$ cat src/rtl/ups_axi_pkg.sv
// Shared types and constants for the UPS register-bank AXI4-Lite arbiter.
package ups_axi_pkg;

  typedef enum logic [2:0] {
    IDLE = 3'd0,
    AR   = 3'd1,
    R    = 3'd2,
    AWW  = 3'd3,
    B    = 3'd4,
    RSP  = 3'd5
  } arb_state_t;

  localparam logic [1:0] AXI_RESP_OKAY   = 2'b00;
  localparam logic [1:0] AXI_RESP_SLVERR = 2'b10;
  localparam logic [3:0] STRB_ALL        = 4'hF;

endpackage

$ cat src/rtl/ups_axi_arb_if.sv
// Requester command/response ports plus the AXI4-Lite master channels of ups_axi_arb.
interface ups_axi_arb_if #(
  parameter int NR = 2
);
  logic [NR-1:0]    req_valid;
  logic [NR-1:0]    req_ready;
  logic [NR-1:0]    req_wr;
  logic [32*NR-1:0] req_addr;
  logic [32*NR-1:0] req_wdata;
  logic [NR-1:0]    rsp_valid;
  logic [31:0]      rsp_rdata;
  logic             rsp_err;

  logic [31:0] m_araddr;
  logic        m_arvalid;
  logic        m_arready;
  logic [31:0] m_rdata;
  logic [1:0]  m_rresp;
  logic        m_rvalid;
  logic        m_rready;
  logic [31:0] m_awaddr;
  logic        m_awvalid;
  logic        m_awready;
  logic [31:0] m_wdata;
  logic [3:0]  m_wstrb;
  logic        m_wvalid;
  logic        m_wready;
  logic [1:0]  m_bresp;
  logic        m_bvalid;
  logic        m_bready;

  modport master (
    input  req_valid, req_wr, req_addr, req_wdata,
    input  m_arready, m_rdata, m_rresp, m_rvalid, m_awready, m_wready, m_bresp, m_bvalid,
    output req_ready, rsp_valid, rsp_rdata, rsp_err,
    output m_araddr, m_arvalid, m_rready, m_awaddr, m_awvalid, m_wdata, m_wstrb, m_wvalid, m_bready
  );

  modport slave (
    output req_valid, req_wr, req_addr, req_wdata,
    output m_arready, m_rdata, m_rresp, m_rvalid, m_awready, m_wready, m_bresp, m_bvalid,
    input  req_ready, rsp_valid, rsp_rdata, rsp_err,
    input  m_araddr, m_arvalid, m_rready, m_awaddr, m_awvalid, m_wdata, m_wstrb, m_wvalid, m_bready
  );

endinterface

$ cat src/rtl/ups_rr_arb.sv
// Combinational round-robin pick: first set req bit after last_grant, with wrap.
// Zero latency; no state, the caller decides when a grant is taken.
module ups_rr_arb #(
  parameter int NR = 2
) (
  input  logic [NR-1:0]                           req,
  input  logic [((NR > 1) ? $clog2(NR) : 1)-1:0]  last_grant,
  output logic [NR-1:0]                           gnt,
  output logic [((NR > 1) ? $clog2(NR) : 1)-1:0]  gnt_idx,
  output logic                                    gnt_any
);
  localparam int IW = (NR > 1) ? $clog2(NR) : 1;

  // One extra bit so last_grant + k never overflows before the wrap subtract.
  logic [IW:0] idx;

  always_comb begin
    gnt     = '0;
    gnt_idx = '0;
    gnt_any = 1'b0;
    idx     = '0;
    for (int k = 1; k <= NR; k++) begin
      idx = {1'b0, last_grant} + (IW+1)'(k);
      if (idx >= (IW+1)'(NR)) begin
        idx = idx - (IW+1)'(NR);
      end
      if (!gnt_any && req[idx]) begin
        gnt[idx] = 1'b1;
        gnt_idx  = idx[IW-1:0];
        gnt_any  = 1'b1;
      end
    end
  end

endmodule

$ cat src/rtl/ups_axi_arb.sv
// Round-robin share of one AXI4-Lite master among NR requesters; one transaction in flight, 4 cycles min.
// Requesters hold commands until req_ready; define UPS_AXI_ARB_TIMEOUT_EN for a TO_CYC-cycle watchdog abort.
module ups_axi_arb
  import ups_axi_pkg::*;
#(
  parameter int NR     = 2,
  parameter int TO_CYC = 1024
) (
  input logic           clk,
  input logic           rst,
  ups_axi_arb_if.master bus
);
  localparam int IW = (NR > 1) ? $clog2(NR) : 1;

  if (NR < 2 || NR > 8 || TO_CYC < 2 || TO_CYC > 65536) begin : g_param_check
    $error("ups_axi_arb: NR or TO_CYC out of range");
  end

  arb_state_t    state_q, state_d;
  logic [IW-1:0] last_q, last_d;
  logic [IW-1:0] id_q, id_d;
  logic [31:0]   addr_q, addr_d;
  logic [31:0]   wdata_q, wdata_d;
  logic          arvalid_q, arvalid_d;
  logic          rready_q, rready_d;
  logic          awvalid_q, awvalid_d;
  logic          wvalid_q, wvalid_d;
  logic          bready_q, bready_d;
  logic [NR-1:0] rsp_valid_q, rsp_valid_d;
  logic [31:0]   rsp_rdata_q, rsp_rdata_d;
  logic          rsp_err_q, rsp_err_d;
`ifdef UPS_AXI_ARB_TIMEOUT_EN
  logic [15:0]   cnt_q, cnt_d;
`endif

  logic [NR-1:0] win_oh;
  logic [IW-1:0] win_idx;
  logic          win_any;
  logic [31:0]   sel_addr;
  logic [31:0]   sel_wdata;
  logic          sel_wr;
  logic          aw_pend;
  logic          w_pend;

  ups_rr_arb #(.NR(NR)) u_rr (
    .req        (bus.req_valid),
    .last_grant (last_q),
    .gnt        (win_oh),
    .gnt_idx    (win_idx),
    .gnt_any    (win_any)
  );

  always_comb begin
    sel_addr  = '0;
    sel_wdata = '0;
    sel_wr    = 1'b0;
    for (int i = 0; i < NR; i++) begin
      if (win_oh[i]) begin
        sel_addr  = bus.req_addr[32*i +: 32];
        sel_wdata = bus.req_wdata[32*i +: 32];
        sel_wr    = bus.req_wr[i];
      end
    end
  end

  always_comb begin
    state_d     = state_q;
    last_d      = last_q;
    id_d        = id_q;
    addr_d      = addr_q;
    wdata_d     = wdata_q;
    arvalid_d   = arvalid_q;
    rready_d    = rready_q;
    awvalid_d   = awvalid_q;
    wvalid_d    = wvalid_q;
    bready_d    = bready_q;
    rsp_valid_d = '0;
    rsp_rdata_d = rsp_rdata_q;
    rsp_err_d   = rsp_err_q;
    aw_pend     = 1'b0;
    w_pend      = 1'b0;
`ifdef UPS_AXI_ARB_TIMEOUT_EN
    cnt_d       = cnt_q;
`endif

    case (state_q)
      IDLE: begin
        if (win_any) begin
          last_d  = win_idx;
          id_d    = win_idx;
          addr_d  = sel_addr & 32'hFFFF_FFFC;
          wdata_d = sel_wdata;
`ifdef UPS_AXI_ARB_TIMEOUT_EN
          cnt_d   = '0;
`endif
          if (sel_wr) begin
            state_d   = AWW;
            awvalid_d = 1'b1;
            wvalid_d  = 1'b1;
          end else begin
            state_d   = AR;
            arvalid_d = 1'b1;
          end
        end
      end
      AR: begin
        if (bus.m_arready) begin
          arvalid_d = 1'b0;
          rready_d  = 1'b1;
          state_d   = R;
        end
      end
      R: begin
        if (bus.m_rvalid) begin
          rready_d    = 1'b0;
          rsp_rdata_d = bus.m_rdata;
          rsp_err_d   = (bus.m_rresp != AXI_RESP_OKAY);
          state_d     = RSP;
        end
      end
      AWW: begin
        // AW and W complete independently; B opens once neither is pending.
        aw_pend   = awvalid_q & ~bus.m_awready;
        w_pend    = wvalid_q & ~bus.m_wready;
        awvalid_d = aw_pend;
        wvalid_d  = w_pend;
        if (!aw_pend && !w_pend) begin
          bready_d = 1'b1;
          state_d  = B;
        end
      end
      B: begin
        if (bus.m_bvalid) begin
          bready_d    = 1'b0;
          rsp_rdata_d = '0;
          rsp_err_d   = (bus.m_bresp != AXI_RESP_OKAY);
          state_d     = RSP;
        end
      end
      RSP: begin
        state_d = IDLE;
      end
      default: begin
        arvalid_d = 1'b0;
        rready_d  = 1'b0;
        awvalid_d = 1'b0;
        wvalid_d  = 1'b0;
        bready_d  = 1'b0;
        state_d   = IDLE;
      end
    endcase

`ifdef UPS_AXI_ARB_TIMEOUT_EN
    // Abort takes priority over a handshake landing in the same cycle.
    if (state_q inside {AR, R, AWW, B}) begin
      if (cnt_q == 16'(TO_CYC - 1)) begin
        arvalid_d   = 1'b0;
        rready_d    = 1'b0;
        awvalid_d   = 1'b0;
        wvalid_d    = 1'b0;
        bready_d    = 1'b0;
        rsp_rdata_d = '0;
        rsp_err_d   = 1'b1;
        state_d     = RSP;
      end else begin
        cnt_d = cnt_q + 16'd1;
      end
    end
`endif

    if (state_d == RSP) begin
      rsp_valid_d = NR'(1) << id_q;
    end
  end

  always_ff @(posedge clk or posedge rst) begin
    if (rst) begin
      state_q     <= IDLE;
      last_q      <= IW'(NR - 1);
      id_q        <= '0;
      addr_q      <= '0;
      wdata_q     <= '0;
      arvalid_q   <= 1'b0;
      rready_q    <= 1'b0;
      awvalid_q   <= 1'b0;
      wvalid_q    <= 1'b0;
      bready_q    <= 1'b0;
      rsp_valid_q <= '0;
      rsp_rdata_q <= '0;
      rsp_err_q   <= 1'b0;
`ifdef UPS_AXI_ARB_TIMEOUT_EN
      cnt_q       <= '0;
`endif
    end else begin
      state_q     <= state_d;
      last_q      <= last_d;
      id_q        <= id_d;
      addr_q      <= addr_d;
      wdata_q     <= wdata_d;
      arvalid_q   <= arvalid_d;
      rready_q    <= rready_d;
      awvalid_q   <= awvalid_d;
      wvalid_q    <= wvalid_d;
      bready_q    <= bready_d;
      rsp_valid_q <= rsp_valid_d;
      rsp_rdata_q <= rsp_rdata_d;
      rsp_err_q   <= rsp_err_d;
`ifdef UPS_AXI_ARB_TIMEOUT_EN
      cnt_q       <= cnt_d;
`endif
    end
  end

  // Gate with rst so no command is accepted while reset is asserted.
  assign bus.req_ready = (state_q == IDLE && !rst) ? win_oh : '0;
  assign bus.rsp_valid = rsp_valid_q;
  assign bus.rsp_rdata = rsp_rdata_q;
  assign bus.rsp_err   = rsp_err_q;
  assign bus.m_araddr  = addr_q;
  assign bus.m_arvalid = arvalid_q;
  assign bus.m_rready  = rready_q;
  assign bus.m_awaddr  = addr_q;
  assign bus.m_awvalid = awvalid_q;
  assign bus.m_wdata   = wdata_q;
  assign bus.m_wstrb   = STRB_ALL;
  assign bus.m_wvalid  = wvalid_q;
  assign bus.m_bready  = bready_q;

endmodule

$ cat src/flat_wrapper.sv
// flat-port wrapper written by rule: the top's interface ports become plain ports
module ups_axi_arb_flat import ups_axi_pkg::*;
#(
  parameter int NR     = 2,
  parameter int TO_CYC = 1024
)
  (clk, rst, bus_req_valid, bus_req_wr, bus_req_addr, bus_req_wdata, bus_m_arready, bus_m_rdata, bus_m_rresp, bus_m_rvalid, bus_m_awready, bus_m_wready, bus_m_bresp, bus_m_bvalid, bus_req_ready, bus_rsp_valid, bus_rsp_rdata, bus_rsp_err, bus_m_araddr, bus_m_arvalid, bus_m_rready, bus_m_awaddr, bus_m_awvalid, bus_m_wdata, bus_m_wstrb, bus_m_wvalid, bus_m_bready);
  ups_axi_arb_if #(.NR(NR)) bus_i ();
  input logic clk;
  input logic rst;
  input wire logic [$bits(bus_i.req_valid)-1:0] bus_req_valid;
  input wire logic [$bits(bus_i.req_wr)-1:0] bus_req_wr;
  input wire logic [$bits(bus_i.req_addr)-1:0] bus_req_addr;
  input wire logic [$bits(bus_i.req_wdata)-1:0] bus_req_wdata;
  input wire logic [$bits(bus_i.m_arready)-1:0] bus_m_arready;
  input wire logic [$bits(bus_i.m_rdata)-1:0] bus_m_rdata;
  input wire logic [$bits(bus_i.m_rresp)-1:0] bus_m_rresp;
  input wire logic [$bits(bus_i.m_rvalid)-1:0] bus_m_rvalid;
  input wire logic [$bits(bus_i.m_awready)-1:0] bus_m_awready;
  input wire logic [$bits(bus_i.m_wready)-1:0] bus_m_wready;
  input wire logic [$bits(bus_i.m_bresp)-1:0] bus_m_bresp;
  input wire logic [$bits(bus_i.m_bvalid)-1:0] bus_m_bvalid;
  output wire logic [$bits(bus_i.req_ready)-1:0] bus_req_ready;
  output wire logic [$bits(bus_i.rsp_valid)-1:0] bus_rsp_valid;
  output wire logic [$bits(bus_i.rsp_rdata)-1:0] bus_rsp_rdata;
  output wire logic [$bits(bus_i.rsp_err)-1:0] bus_rsp_err;
  output wire logic [$bits(bus_i.m_araddr)-1:0] bus_m_araddr;
  output wire logic [$bits(bus_i.m_arvalid)-1:0] bus_m_arvalid;
  output wire logic [$bits(bus_i.m_rready)-1:0] bus_m_rready;
  output wire logic [$bits(bus_i.m_awaddr)-1:0] bus_m_awaddr;
  output wire logic [$bits(bus_i.m_awvalid)-1:0] bus_m_awvalid;
  output wire logic [$bits(bus_i.m_wdata)-1:0] bus_m_wdata;
  output wire logic [$bits(bus_i.m_wstrb)-1:0] bus_m_wstrb;
  output wire logic [$bits(bus_i.m_wvalid)-1:0] bus_m_wvalid;
  output wire logic [$bits(bus_i.m_bready)-1:0] bus_m_bready;
  assign bus_i.req_valid = bus_req_valid;
  assign bus_i.req_wr = bus_req_wr;
  assign bus_i.req_addr = bus_req_addr;
  assign bus_i.req_wdata = bus_req_wdata;
  assign bus_i.m_arready = bus_m_arready;
  assign bus_i.m_rdata = bus_m_rdata;
  assign bus_i.m_rresp = bus_m_rresp;
  assign bus_i.m_rvalid = bus_m_rvalid;
  assign bus_i.m_awready = bus_m_awready;
  assign bus_i.m_wready = bus_m_wready;
  assign bus_i.m_bresp = bus_m_bresp;
  assign bus_i.m_bvalid = bus_m_bvalid;
  assign bus_req_ready = bus_i.req_ready;
  assign bus_rsp_valid = bus_i.rsp_valid;
  assign bus_rsp_rdata = bus_i.rsp_rdata;
  assign bus_rsp_err = bus_i.rsp_err;
  assign bus_m_araddr = bus_i.m_araddr;
  assign bus_m_arvalid = bus_i.m_arvalid;
  assign bus_m_rready = bus_i.m_rready;
  assign bus_m_awaddr = bus_i.m_awaddr;
  assign bus_m_awvalid = bus_i.m_awvalid;
  assign bus_m_wdata = bus_i.m_wdata;
  assign bus_m_wstrb = bus_i.m_wstrb;
  assign bus_m_wvalid = bus_i.m_wvalid;
  assign bus_m_bready = bus_i.m_bready;
  ups_axi_arb #(.NR(NR), .TO_CYC(TO_CYC)) u_core (.clk(clk), .rst(rst), .bus(bus_i));
endmodule
$ cat config.mk
export PLATFORM = ihp-sg13g2
export DESIGN_NAME = ups_axi_arb_flat
export DESIGN_NICKNAME = d
export VERILOG_FILES = /design/src/rtl/ups_axi_pkg.sv /design/src/rtl/ups_axi_arb_if.sv /design/src/rtl/ups_rr_arb.sv /design/src/rtl/ups_axi_arb.sv /design/src/flat_wrapper.sv
export SDC_FILE = /design/constraint.sdc
export NUM_CORES = 1
export LEC_CHECK = 0
export BUFFER_PORTS_ARGS = -buffer_cell sg13g2_buf_2
export CAP_MARGIN = 30
export CORE_MARGIN = 25
export CORE_UTILIZATION = 46
export DETAILED_ROUTE_END_ITERATION = 12
export PLACE_DENSITY = 0.86
export SYNTH_ARGS = -nofsm -noshare
export SYNTH_HDL_FRONTEND = slang
export SYNTH_SLANG_ARGS = --single-unit
$ cat constraint.sdc
create_clock -name clk -period 2.84 [get_ports clk]
set_input_delay 0.284 -clock clk [delete_from_list [all_inputs] [get_ports clk]]
set_output_delay 0.284 -clock clk [all_outputs]
set_load 0.005 [all_outputs]
Word level (Yosys, flattened, before mapping)

Index checks and enable logic that the tools add are counted.

Register bits: 107
Latch bits: 0
RAM bits: 0
ROM bits: 0
Output and inout bits: 142
Memories kept: 0

Add/subtract/negate cells: 4
$mul: 0
Div/mod/pow operators: 0
Magnitude comparators: 6
Equality and inequality tests: 13
Shift-type cells: 1
Mux-type cells: 51
Bitwise gates (word level): 9
Reduce and logical (&&, ||, !) cells: 23

Operators with widths:

| operator              | count |
|---|---|
| $mux W32              | 6 |
| $pmux W32 S2          | 1 |
| $mux W1               | 23 |
| $reduce_or A4 Y1      | 4 |
| $mux W3               | 5 |
| $pmux W1 S3           | 5 |
| $pmux W3 S5           | 1 |
| $mux W2               | 7 |
| $reduce_and A3 Y1     | 4 |
| $ne A2 B2 Y1 const B  | 5 |
| $eq A3 B3 Y1 const B  | 3 |
| $eq A3 B2 Y1 const B  | 2 |
| $not A1 Y1            | 6 |
| $reduce_bool A2 Y1    | 3 |
| $logic_and A1 B1 Y1   | 5 |
| $ge A2 B1 Y1 const B  | 2 |
| $ge A2 B2 Y1 const B  | 2 |
| $logic_not A1 Y1      | 4 |
| $lt A2 B2 Y1 const B  | 2 |
| $ne A2 B1 Y1 const B  | 2 |
| $reduce_and A4 Y1     | 1 |
| $sub A2 B2 Y2 const B | 2 |
| $eq A3 B1 Y1 const B  | 1 |
| $logic_not A3 Y1      | 1 |
| 8 further kinds       | 10 |

Logic depth before layout (Yosys ltp)

Gate-level depths: netlist of run 1.

Word-level depth: 17
Gate-level depth with buffers: 8

Cells and area by module

From an unflattened synthesis of run 1, not the netlist that was laid out.

Cell total of the unflattened synthesis: 542
Area total of the unflattened synthesis: 9,123.9 µm²

Modules (own cells, without submodules):

| module      | times used | cells an instance | area each (µm²) | sequential area each (µm²) |
|---|---|---|---|---|
| ups_axi_arb | 1          | 536               | 9,074.9         | 5,241.8 |
| ups_rr_arb  | 1          | 6                 | 49.0            | 0.0 |

Worst setup path after synthesis of run 1

No wires, ideal clock.

Kind: input-to-output
Start point: input rst
End point: output bus_req_ready[0]
Arrival: 2.195 ns
Data required time: 2.556 ns
Slack: 0.361 ns
Stages: 2
Path buffers: 0
Path through: inv_1 and3_1

Cells in the longest elaborated chain, start to end: 3

RTL lines:

| what                              | line               | RTL |
|---|---|---|
| start: declaration                | flat_wrapper.sv:10 | `input logic rst;` |
| $logic_not A1 Y1 (no source line) | --                 |  |
| $logic_and A1 B1 Y1               | ups_axi_arb.sv:215 | `assign bus.req_ready = (state_q == IDLE && !rst) ? win_oh : '0;` |
| $mux W2                           | ups_axi_arb.sv:215 |  |
| end: declaration                  | flat_wrapper.sv:23 | `output wire logic [$bits(bus_i.req_ready)-1:0] bus_req_ready;` |

Every way passes these cells.

Worst setup path in the final report of run 1

Start point: register u_core.state_q[0]
End point: register u_core.rsp_rdata_q[6], in the netlist u_core.bus.rsp_rdata[6]

Cells in the longest elaborated chain, start to end: 3

RTL lines:

| what                                                                | line               | RTL |
|---|---|---|
| start: declaration                                                  | ups_axi_arb.sv:19  | `arb_state_t state_q, state_d;` |
| start signal: assignment                                            | ups_axi_arb.sv:195 | `state_q <= state_d;` |
| $eq A3 B2 Y1 or $eq A3 B3 Y1 (tied branches)                        | ups_axi_arb.sv:86  | `case (state_q)` |
| $ne A2 B2 Y1 (no source line) or $reduce_bool A2 Y1 (tied branches) | --                 |  |
| $reduce_and A3 Y1 (no source line)                                  | --                 |  |
| end signal: assignment                                              | ups_axi_arb.sv:206 | `rsp_rdata_q <= rsp_rdata_d;` |
| end: declaration                                                    | ups_axi_arb.sv:30  | `logic [31:0] rsp_rdata_q, rsp_rdata_d;` |

Parallel ways exist; a longest one is shown, timed or not.
A chain may end at the register's enable or synchronous reset.

==> results of run 1 <==
[per-stage QoR]
stage	utilization	cell area [um2]	cells	setup WS (ps)	total power, mW
floorplan	-	9270	552	361	4.43
global placement	0.591	11700	844	1190	5.25
detailed placement	0.591	11700	844	1120	5.33
CTS	0.630	12400	866	1110	6.63
global route	0.630	12400	866	934	6.94
finish	0.630	12400	866	1110	6.57
[cells in the final DEF, fill, tap and decap left out, drive strengths merged]
master and count:
and2 10, nand3 3, nor2b 3, o21ai 43
inv 41, nand2 40, nand2b 7, nor2 71
buf 387, nor3 1, mux2 2, a21o 1
dfrbpq 107, or3 2, nand4 1, tiehi 4
a21oi 65, a22oi 66, a221oi 1, tielo 4
or4 1, and3 4, or2 2
[power by group through the flow]
stage	sequential (mW)	combinational [mW]	clock (mW)
global placement	3.35	1.90	0
detailed placement	3.38	1.96	0
global route	3.43	2.17	1.35
floorplan	3.34	1.09	0
finish	3.36	1.93	1.28
CTS	3.37	1.97	1.30
[cell usage after synthesis]
cell type | instances | area share
nor2_1 | 70 | 0.055
mux2_1 | 2 | 0.0039
tiehi | 1 | 0.00079
inv_1 | 36 | 0.021
buf_16 | 3 | 0.015
or3_1 | 2 | 0.0028
o21ai_1 | 43 | 0.042
and3_1 | 4 | 0.0055
nor3_1 | 1 | 0.00098
or2_1 | 2 | 0.0020
nor2_2 | 1 | 0.0012
nand2_1 | 40 | 0.031
buf_2 | 13 | 0.013
or4_1 | 1 | 0.0016
a21oi_1 | 65 | 0.064
nand2b_1 | 5 | 0.0049
and2_1 | 10 | 0.0098
nand4_1 | 1 | 0.0012
nand3_1 | 3 | 0.0030
buf_1 | 53 | 0.042
a221oi_1 | 1 | 0.0016
a21o_1 | 1 | 0.0014
tielo | 1 | 0.00079
a22oi_1 | 66 | 0.078
buf_8 | 9 | 0.023
nand2b_2 | 2 | 0.0031
dfrbpq_1 | 107 | 0.57
nor2b_1 | 2 | 0.0020
nor2b_2 | 1 | 0.0014
[worst max-delay path, cell delays in order (launching register included)]
cell and delay [ps]:
dfrbpq_1 230, buf_1 150, nor2b_2 180, nand4_1 170, a22oi_1 350, buf_1 240, buf_1 210, o21ai_1 90
[layer usage]
layer / part of all wire / GRT usage / wire (um) / vias to the layer above
Metal1: - / - / - / 2531
Metal2: 0.57 / 0.248 / 15000 / 2178
Metal3: 0.40 / 0.135 / 10700 / 104
Metal4: 0.028 / 0.00232 / 728 / 2
Metal5: 0.000076 / 0 / 2 / -
[registers in the layout, indices dropped and copies added, names as in the netlist]
register,flops
u_core.bus.m_rready,1
u_core.bus.rsp_err,1
u_core.bus.m_wdata,32
u_core.bus.m_awvalid,1
u_core.bus.m_wvalid,1
u_core.bus.rsp_valid,2
u_core.id_q,1
u_core.last_q,1
u_core.state_q,3
u_core.bus.m_araddr,30
u_core.bus.m_arvalid,1
u_core.bus.m_bready,1
u_core.bus.rsp_rdata,32
[logic make-up after synthesis]
group | Yosys count | synth area share
flops | 107 | 0.568
compound gates | 176 | 0.187
simple gates | 145 | 0.126
mux | 2 | 0.00393
other cells | 2 | 0.00157
buf+inv | 114 | 0.114
[final cells by class]
| type | count | area (um2) |
|---|---|---|
| Sequential cell | 107 | 5240 |
| Clock inverter | 5 | 27.2 |
| Fill cell | 1029 | 7300 |
| Timing Repair Buffer | 370 | 3240 |
| Tie cell | 8 | 58.1 |
| Clock buffer | 17 | 749 |
| Inverter | 36 | 196 |
| Multi-Input combinational cell | 323 | 2920 |
[worst paths after layout]
kind | startpoint | to | depth (start not counted)
min | bus_m_rdata[21] | u_core.bus.rsp_rdata[21]$_DFFE_PP0P_ | 3
max | u_core.state_q[0]$_DFF_PP0_ | u_core.bus.rsp_rdata[6]$_DFFE_PP0P_ | 7
min reg2reg | u_core.id_q$_DFFE_PP0P_ | u_core.bus.rsp_valid[0]$_DFF_PP0_ | 1
max reg2reg | u_core.state_q[0]$_DFF_PP0_ | u_core.bus.rsp_rdata[6]$_DFFE_PP0P_ | 7
max in group asynchronous | rst | u_core.bus.m_araddr[31]$_DFFE_PP0P_ | 5
min in group asynchronous | rst | u_core.bus.rsp_rdata[14]$_DFFE_PP0P_ | 2
==> summary.md, run 1 <==
| Metric | Value |
|---|---|
| Critical path type | flop to flop |
| Synthesized area | slightly above 0.009 mm2 |
| CP Capture Type | flop |
| Drt via density | roughly 5.6 |
| Gpl congestion | 0.634 |
| Number of nets in the layout | approximately 1.0k |
| DR WL/cell | 30.5 um |
| IO Count | around 320 |
| Failing checks | fanout limit |
| Fin. Hold Viols | 0 |
| Yosys warning total | 1 |
| RSZ-0062 raised after global routing | no |
| Post-synthesis cell type count | 29 |
| Post-DP HPWL | around 22000 um |
| Comb pwr share | 0.294 |
| Static leakage | 541 nW |
| Die Ht | between 150 and 200 um |
| Final slew viol count | 0 |
| H-tree Lvls | 4 |
| Ant diodes | 0 |
| Max-fanout violation count | 1 |
| Clock Latency Late Sink | 290 ps |
| Mapped Avg Cell Area | about 17 um2 |
| Residual DRC count | 0 |
| DIE WIDTH | 192 um |
| Largest net degree at the start of global routing | 17 |
| Status | finished, violations left |
| Remaining antenna violation count | 0 |
| Seq cells post-synth | roughly 110 |
| CTS Hold Bufs | 0 |
| Tmin final | roughly 1700 ps |
| Clock sink total | 107 |
| Seq/Total Area, Yosys | 0.568 |
| CP max FO | 8 |
| CP arrival | 1900 ps |
| Crit path launch type | flop |
| Max-cap violation count | 0 |
| Syn-to-layout area delta | 34.8% |
| Total grt overflow | 0 |
| Vias | roughly 4.8k |
| Core Box Area | slightly below 0.02 mm2 |
| Row cnt | 37 |
| Initial antenna violation count | 0 |
| Internal power | about 4.8 mW |
| DR pass1 iterations | 4 |
| Period utilization | 0.611 |
| PwrDens | around 530 mW/mm2 |
| First-pass GRT wire length | 37600 um |
| Vias in the first global route | 4894 |
| CTS tree | done |
| Gate count after technology mapping | about 550 |
| Setup violators final | 0 |
| Peak supply drop | about 0.0046 V |
| Switching part of the total | 0.263 |
| Root Buffer | buf_8 |
| Fin Setup TNS | 0 ps |
| Worst Skew | between 4 and 5 ps |
| Fmax | ~580 MHz |
| TritonCTS Buffers | 17 |
| Postcts setup bufs | 0 |
| Worst-path clk slew | 30 ps |
| Die Area | ~0.037 mm2 |
| Hold Slack | between 150 and 200 ps |
| Max_slew headroom | 0.847 |
| Sequential Power Share | 0.512 |
| Clk buf depth | 2 |
| Post-CTS resize count | 0 |
| CP required | around 3000 ps |
| Switch Pwr | roughly 1.7 mW |
| Actual slew at the worst max-slew pin | a little under 400 ps |
| Hold Path Class | input pin to flop |
| GR Util All Layers | 0.0931 |
| Number of well taps | 0 |
| Starting Density | 0.467 |
| Share of post-route cells with drive strength above 1 | 0.378 |
| Flop2flop setup slack | approximately 1100 ps |
| Clock share of power | 0.194 |
| Port bufs | a little over 300 |
| Initial DRC count | 228 |
| Detailed Route WL | ~26000 um |
No activity file was read; power rests on OpenSTA's default activity.
==> inputs of run 2 (changes only) <==
CORE_UTILIZATION = 42   (was 46)
PLACE_DENSITY = 0.83   (was 0.86)
clock period = 1.5 ns   (was 2.84 ns; I/O delays follow)
==> run 2 against run 1 <==
Against the previous run:
- the run still ends with fanout limit unresolved
- total power up 92%
- wire length up 3.4%
- count of clock-buffer cells in the layout unchanged
- largest cell class unchanged
- global-route usage down 0.39 points
- critical path type is now flop to output port
==> summary.md, run 2 (synthesis results as in run 1) <==
| Metric | Value |
|---|---|
| Clock Latency Late Sink | around 300 ps |
| Critical path type | flop to output port |
| DR WL/cell | between 30 and 40 um |
| First-pass GRT wire length | about 38000 um |
| Fin Setup TNS | 0 ps |
| Most common cell after layout, fill and taps aside | buf_2 |
| CP max FO | 8 |
| Worst Skew | 10.3 ps |
| RSZ-0062 raised after global routing | no |
| Max_slew headroom | 0.898 |
| Most frequent cells in the layout | 316 x buf_2, 107 x dfrbpq_1, 70 x nor2_1 |
| Gpl congestion | around 0.63 |
| CTS tree | done |
| IO Count | around 320 |
| Setup violators final | 0 |
| Residual DRC count | 0 |
| Vias in the first global route | between 5k and 6k |
| Postcts setup bufs | 0 |
| Clk buf depth | 2 |
| Fin. Hold Viols | 0 |
| Actual slew at the worst max-slew pin | between 200 and 300 ps |
| Max-fanout violation count | 1 |
| Crit path launch type | flop |
| Max-cap violation count | 0 |
| PwrDens | 988 mW/mm2 |
| Clock sink total | approximately 110 |
| H-tree Lvls | 4 |
| GR Util All Layers | 0.0891 |
| Root Buffer | buf_8 |
| Total grt overflow | 0 |
| CP required | 1350 ps |
| Hold Path Class | input pin to flop |
| Static leakage | a little over 600 nW |
| Share of post-route cells with drive strength above 1 | 0.387 |
| Failing checks | fanout limit |
| CP Capture Type | output port |
| Die Area | 0.0393 mm2 |
| CP arrival | between 1000 and 1500 ps |
| Critical Path Sink | bus_req_ready[0] |
| Period utilization | 0.914 |
| Worst reg2reg path depth | 7 |
| RR Endpoint | u_core.bus.rsp_rdata[11]$_DFFE_PP0P_ |
| Tmin final | between 1000 and 1500 ps |
| Peak supply drop | about 0.014 V |
| Post-DP HPWL | around 23000 um |
| TritonCTS Buffers | 17 |
| Worst R2R Start | u_core.state_q[1]$_DFF_PP0_ |
| Crit. Startpoint | u_core.last_q$_DFFE_PP1P_ |
| Initial DRC count | 228 |
| Port bufs | approximately 300 |
| Die Ht | around 200 um |
| Syn-to-layout area delta | 38.0% |
| Ant diodes | 0 |
| Starting Density | 0.436 |
| Largest net degree at the start of global routing | 17 |
| Drt via density | roughly 5.6 |
| Flop2flop setup slack | ~240 ps |
| Row cnt | 38 |
| Total power | 12.6 mW |
| Worst-path clk slew | 30 ps |
| Number of well taps | 0 |
| Status | finished, violations left |
| Fmax | around 730 MHz |
| Number of nets in the layout | roughly 1.1k |
| Remaining antenna violation count | 0 |
| Final slew viol count | 0 |
| DIE WIDTH | just under 200 um |
| Detailed Route WL | 27300 um |
| Vias | 5001 |
| Core Box Area | ~0.021 mm2 |
| DR pass1 iterations | 5 |
| Initial antenna violation count | 0 |
==> run 2: worst min path at each step <==
| stage | from | end | depth (start not counted) | slack (ps) |
|---|---|---|---|---|
| after floorplan | u_core.id_q$_DFFE_PP0P_ | u_core.bus.rsp_valid[0]$_DFF_PP0_ | 1 | 240 |
| after global placement | u_core.id_q$_DFFE_PP0P_ | u_core.bus.rsp_valid[0]$_DFF_PP0_ | 1 | 250 |
| after detailed placement | u_core.id_q$_DFFE_PP0P_ | u_core.bus.rsp_valid[0]$_DFF_PP0_ | 1 | 250 |
| after CTS | bus_m_rdata[24] | u_core.bus.rsp_rdata[24]$_DFFE_PP0P_ | 3 | 0.4 |
| after global routing | bus_m_rdata[13] | u_core.bus.rsp_rdata[13]$_DFFE_PP0P_ | 3 | 0.7 |
| final | bus_m_rdata[25] | u_core.bus.rsp_rdata[25]$_DFFE_PP0P_ | 3 | 10 |
==> run 2: final cells by class <==
class,count,area [um2]
flip-flops and latches,107,5240
fillers,1110,8430
tie cells,8,58.1
clock inverters,5,27.2
inverters,36,198
clock buffers,17,749
multi-input cells,323,2920
repair buffers,393,3530
==> run 2: what timing repair did <==
| action | 4_1_cts | 5_1_grt |
|---|---|---|
| gates resized for setup | 1 | 0 |
| hold buffers | 1 | 4 |
| endpoints found under the setup margin | 1 | 0 |
| endpoints found under the hold margin | 1 | 4 |
==> run 2: per-layer routing <==
metal | global-route usage | up-vias | routed length (um)
Metal1 | - | 2576 | -
Metal2 | 0.230 | 2318 | 14700
Metal3 | 0.136 | 107 | 11700
Metal4 | 0.00102 | 0 | 797
Metal5 | 0 | - | 0
==> run 2: power by group <==
group	total [mW]	switching, mW	internal [mW]
Clock	2.39	0.785	1.61
Combinational	3.82	1.97	1.85
Sequential	6.37	0.543	5.83
==> run 2: stage by stage <==
step            util  cell area, um2  instances  setup slack (ps)  hold slack [ps]
6_report       0.602           12700        889               128             14.9
3_5_place_dp   0.561           11900        862               230              251
5_1_grt        0.602           12700        889              22.1            0.747
2_1_floorplan      -            9270        552               138              238
3_3_place_gp   0.561           11900        862               284              250
4_1_cts        0.598           12700        885              73.0            0.435
==> run 2: worst max-delay path, stage by stage (launching register included) <==
cell,delay (ps)
dfrbpq_1,190
nand2_1,50
and2_1,250
buf_1,220
and3_1,150
buf_2,80
==> inputs of run 3 (changes only) <==
ABC_AREA = 1   (was unset)
PLACE_DENSITY = 0.82   (was 0.83)
==> run 3 against run 2 <==
Against the previous run:
- the flow still finishes with violations (fanout limit)
- via count decreased by 3.1%
- clock skew down 7.6 ps
- register-to-register slack got worse by 60 ps
- synthesized cell count rose by 0.73%
- utilization shrank 1.5 points
- largest power group unchanged
- area after synthesis rose by 4.5%
- total power is 2.1% higher
- count of clock-buffer cells in the layout did not move
==> summary.md, run 3 <==
| Metric | Value |
|---|---|
| Max-cap violation count | 0 |
| Top-area cell type share of the netlist area | 0.544 |
| Max_slew headroom | 0.912 |
| Peak supply drop | between 0.01 and 0.015 V |
| WL Metal2 | 13000 um |
| Initial antenna violation count | 0 |
| Placed inst area | between 0.01 and 0.015 mm2 |
| Core Box Area | 0.0222 mm2 |
| Status | finished, violations left |
| H-tree Lvls | 4 |
| Crit path launch type | flop |
| DIE WIDTH | roughly 200 um |
| CP Capture Type | output port |
| Static leakage | 681 nW |
| Actual slew at the worst max-slew pin | 221 ps |
| Port bufs | 304 |
| Period utilization | 0.895 |
| Clock sink total | approximately 110 |
| Final setup margin | around 160 ps |
| Seq cells post-synth | roughly 110 |
| Tmin final | roughly 1300 ps |
| Hold Path Class | input pin to flop |
| Root Buffer | buf_8 |
| CTS tree | done |
| Vias | between 4k and 5k |
| Worst Skew | about 2.6 ps |
| Drt via density | around 5.4 |
| # fillers | 1157 |
| Starting Density | 0.434 |
| Initial DRC count | about 220 |
| Die Ht | approximately 200 um |
| Seq/Total Area, Yosys | 0.544 |
| Fin Setup TNS | 0 ps |
| CP arrival | 1190 ps |
| CP required | ~1400 ps |
| Remaining antenna violation count | 0 |
| Yosys warning total | 1 |
| Residual DRC count | 0 |
| Critical path type | flop to output port |
| CTS Hold Bufs | 0 |
| Clk buf depth | 2 |
| Clock Latency Late Sink | around 290 ps |
| Gpl congestion | roughly 0.6 |
| Buf/Inv on CP | 5 |
| PwrDens | between 900 and 1000 mW/mm2 |
| GR Util All Layers | 0.0834 |
| DR pass1 iterations | 4 |
| Die Area | just over 0.04 mm2 |
| Syn-to-layout area delta | 35.2% |
| Failing checks | fanout limit |
| Most frequent cells in the layout | 320 x buf_2, 107 x dfrbpq_1, 70 x nor2_1 |
| IO Count | roughly 320 |
| Gate count after technology mapping | 550 |
| Ant diodes | 0 |
| Most common cell after layout, fill and taps aside | buf_2 |
| TritonCTS Buffers | 17 |
| Top post-synthesis cells by count | 107 x dfrbpq_1, 70 x nor2_1, 62 x a22oi_1 |
| Post-DP HPWL | about 23000 um |
| First-pass GRT wire length | ~37000 um |
| Number of well taps | 0 |
| RSZ-0062 raised after global routing | no |
| DR WL/cell | about 30 um |
| Setup violators final | 0 |
| Largest net degree at the start of global routing | 17 |
| Slowest cell delay on critical path | roughly 220 ps |
| Cell taking the most area after synthesis | dfrbpq_1 |
| Detailed Route WL | around 27000 um |
| Leading post-synthesis cells by cell area | dfrbpq_1 54%, a21oi_2 7.5%, a22oi_1 7.0%, nor2_1 5.3%, buf_1 4.1% |
| Final slew viol count | 0 |
| Count leader, synth | dfrbpq_1 |
| Fin. Hold Viols | 0 |
| Crit. Startpoint | u_core.state_q[0]$_DFF_PP0_ |
| Mapped Avg Cell Area | about 18 um2 |
| Max-fanout violation count | 1 |
| Final Cell Area | 0.0130 mm2 |
| Main synth FF type | dfrbpq_1 |
| Number of nets in the layout | about 1.1k |
| Worst-path clk slew | about 30 ps |
| Share of post-route cells with drive strength above 1 | 0.456 |
| Worst reg2reg path depth | 12 |
| CP max-delay cell | dfrbpq_1 |
| Top routing layer in use | Metal5 |
| CP max FO | 5 |
| Synthesized area | 0.00964 mm2 |
| DR WL Metal4 | ~370 um |
| Worst-path cell chain | nor2_2, inv_2, nor2_2, inv_2, nor2_2, inv_2, nor2_2, inv_1, nor2_1, buf_2 |
| Row cnt | 39 |
| Worst slack, placed | roughly 60 ps |
| Flop2flop setup slack | about 180 ps |
| Total grt overflow | 0 |
| Largest delay contributor family on the critical path | simple AND/OR/NAND/NOR gates |
| Reg area | between 0.005 and 0.006 mm2 |
| Area of the multi-input gates | around 0.0031 mm2 |
| DR WL Metal3 | roughly 13000 um |
| Most used cell, CP | nor2_2 |
| CP Depth | 10 |
| Critical Path Sink | bus_req_ready[0] |
| Vias in the first global route | 5007 |
| RR Endpoint | u_core.bus.m_wdata[21]$_DFFE_PP0P_ |
| Worst R2R Start | u_core.state_q[0]$_DFF_PP0_ |
| Post-synthesis cell type count | 29 |
| Fmax | between 700 and 800 MHz |
[run 3: changes by cell type after synthesis, sizes merged, moves of 4 or more]
cell / before / now
inv: 36 / 46
o21ai: 43 / 38
and2: 10 / 2
nand2b: 7 / 3
nand2: 40 / 25
a22oi: 66 / 62
nand3: 3 / 41
[run 3: final cells by class]
| cell class | instances | area share |
|---|---|---|
| clock buffers | 17 | 0.0575 |
| multi-input cells | 318 | 0.241 |
| repair buffers | 391 | 0.273 |
| tie cells | 8 | 0.00445 |
| inverters | 46 | 0.0198 |
| clock inverters | 5 | 0.00209 |
| flip-flops and latches | 107 | 0.402 |
[run 3: logic make-up (layout without fill, tap and decap cells)]
| family | count (synthesis) | after routing | share of synthesized area |
|---|---|---|---|
| xor gates and xnor gates | 1 | 1 | 0.00151 |
| DFF | 107 | 107 | 0.544 |
| buffers and inverters | 123 | 459 | 0.129 |
| and+or+nand+nor | 153 | 153 | 0.129 |
| other | 2 | 8 | 0.00151 |
| AOI/OAI and AO/OA | 164 | 164 | 0.194 |
[run 3: metal layers]
layer / vias up / GRT usage
Metal1: 2599 / -
Metal2: 2184 / 0.189
Metal3: 60 / 0.148
Metal4: 2 / 0
Metal5: - / 0
[run 3: worst reg2reg max path, stage delays in order (launching register included)]
cell,delay [ps]
dfrbpq_1,220
nor2_2,110
inv_2,60
nor2_2,70
inv_2,40
nor2_2,90
buf_8,90
buf_8,80
buf_2,100
buf_2,100
buf_2,140
nor2_1,60
a21oi_2,60
[run 3: worst min path at each step]
| stage | startpoint | endpoint | depth (start not counted) |
|---|---|---|---|
| final | bus_m_rdata[30] | u_core.bus.rsp_rdata[30]$_DFFE_PP0P_ | 3 |
| after global routing | bus_m_rdata[1] | u_core.bus.rsp_rdata[1]$_DFFE_PP0P_ | 3 |
| after CTS | bus_m_rdata[1] | u_core.bus.rsp_rdata[1]$_DFFE_PP0P_ | 3 |
| after detailed placement | u_core.id_q$_DFFE_PP0P_ | u_core.bus.rsp_valid[0]$_DFF_PP0_ | 1 |
| after global placement | u_core.id_q$_DFFE_PP0P_ | u_core.bus.rsp_valid[0]$_DFF_PP0_ | 1 |
| after floorplan | u_core.id_q$_DFFE_PP0P_ | u_core.bus.rsp_valid[0]$_DFF_PP0_ | 1 |
[run 3: stage by stage]
| step | cells | total power, mW | hold slack, ps | util |
|---|---|---|---|---|
| floorplan | 556 | 8.80 | 231 | - |
| global placement | 864 | 10.3 | 235 | 0.549 |
| detailed placement | 866 | 10.5 | 243 | 0.550 |
| CTS | 888 | 12.9 | 6.19 | 0.585 |
| global route | 892 | 13.6 | 6.88 | 0.587 |
| finish | 892 | 12.8 | 26.8 | 0.587 |
[run 3: repair_timing]
action                     4_1_cts  5_1_grt
resized for setup                0        1
setup endpoints to repair        0        5
setup buffers                    0        4
[run 3: report_power, final]
part | switching, mW | internal (mW)
logic | 2.17 | 1.95
clock network | 0.788 | 1.60
registers | 0.520 | 5.81
total | 3.48 | 9.37
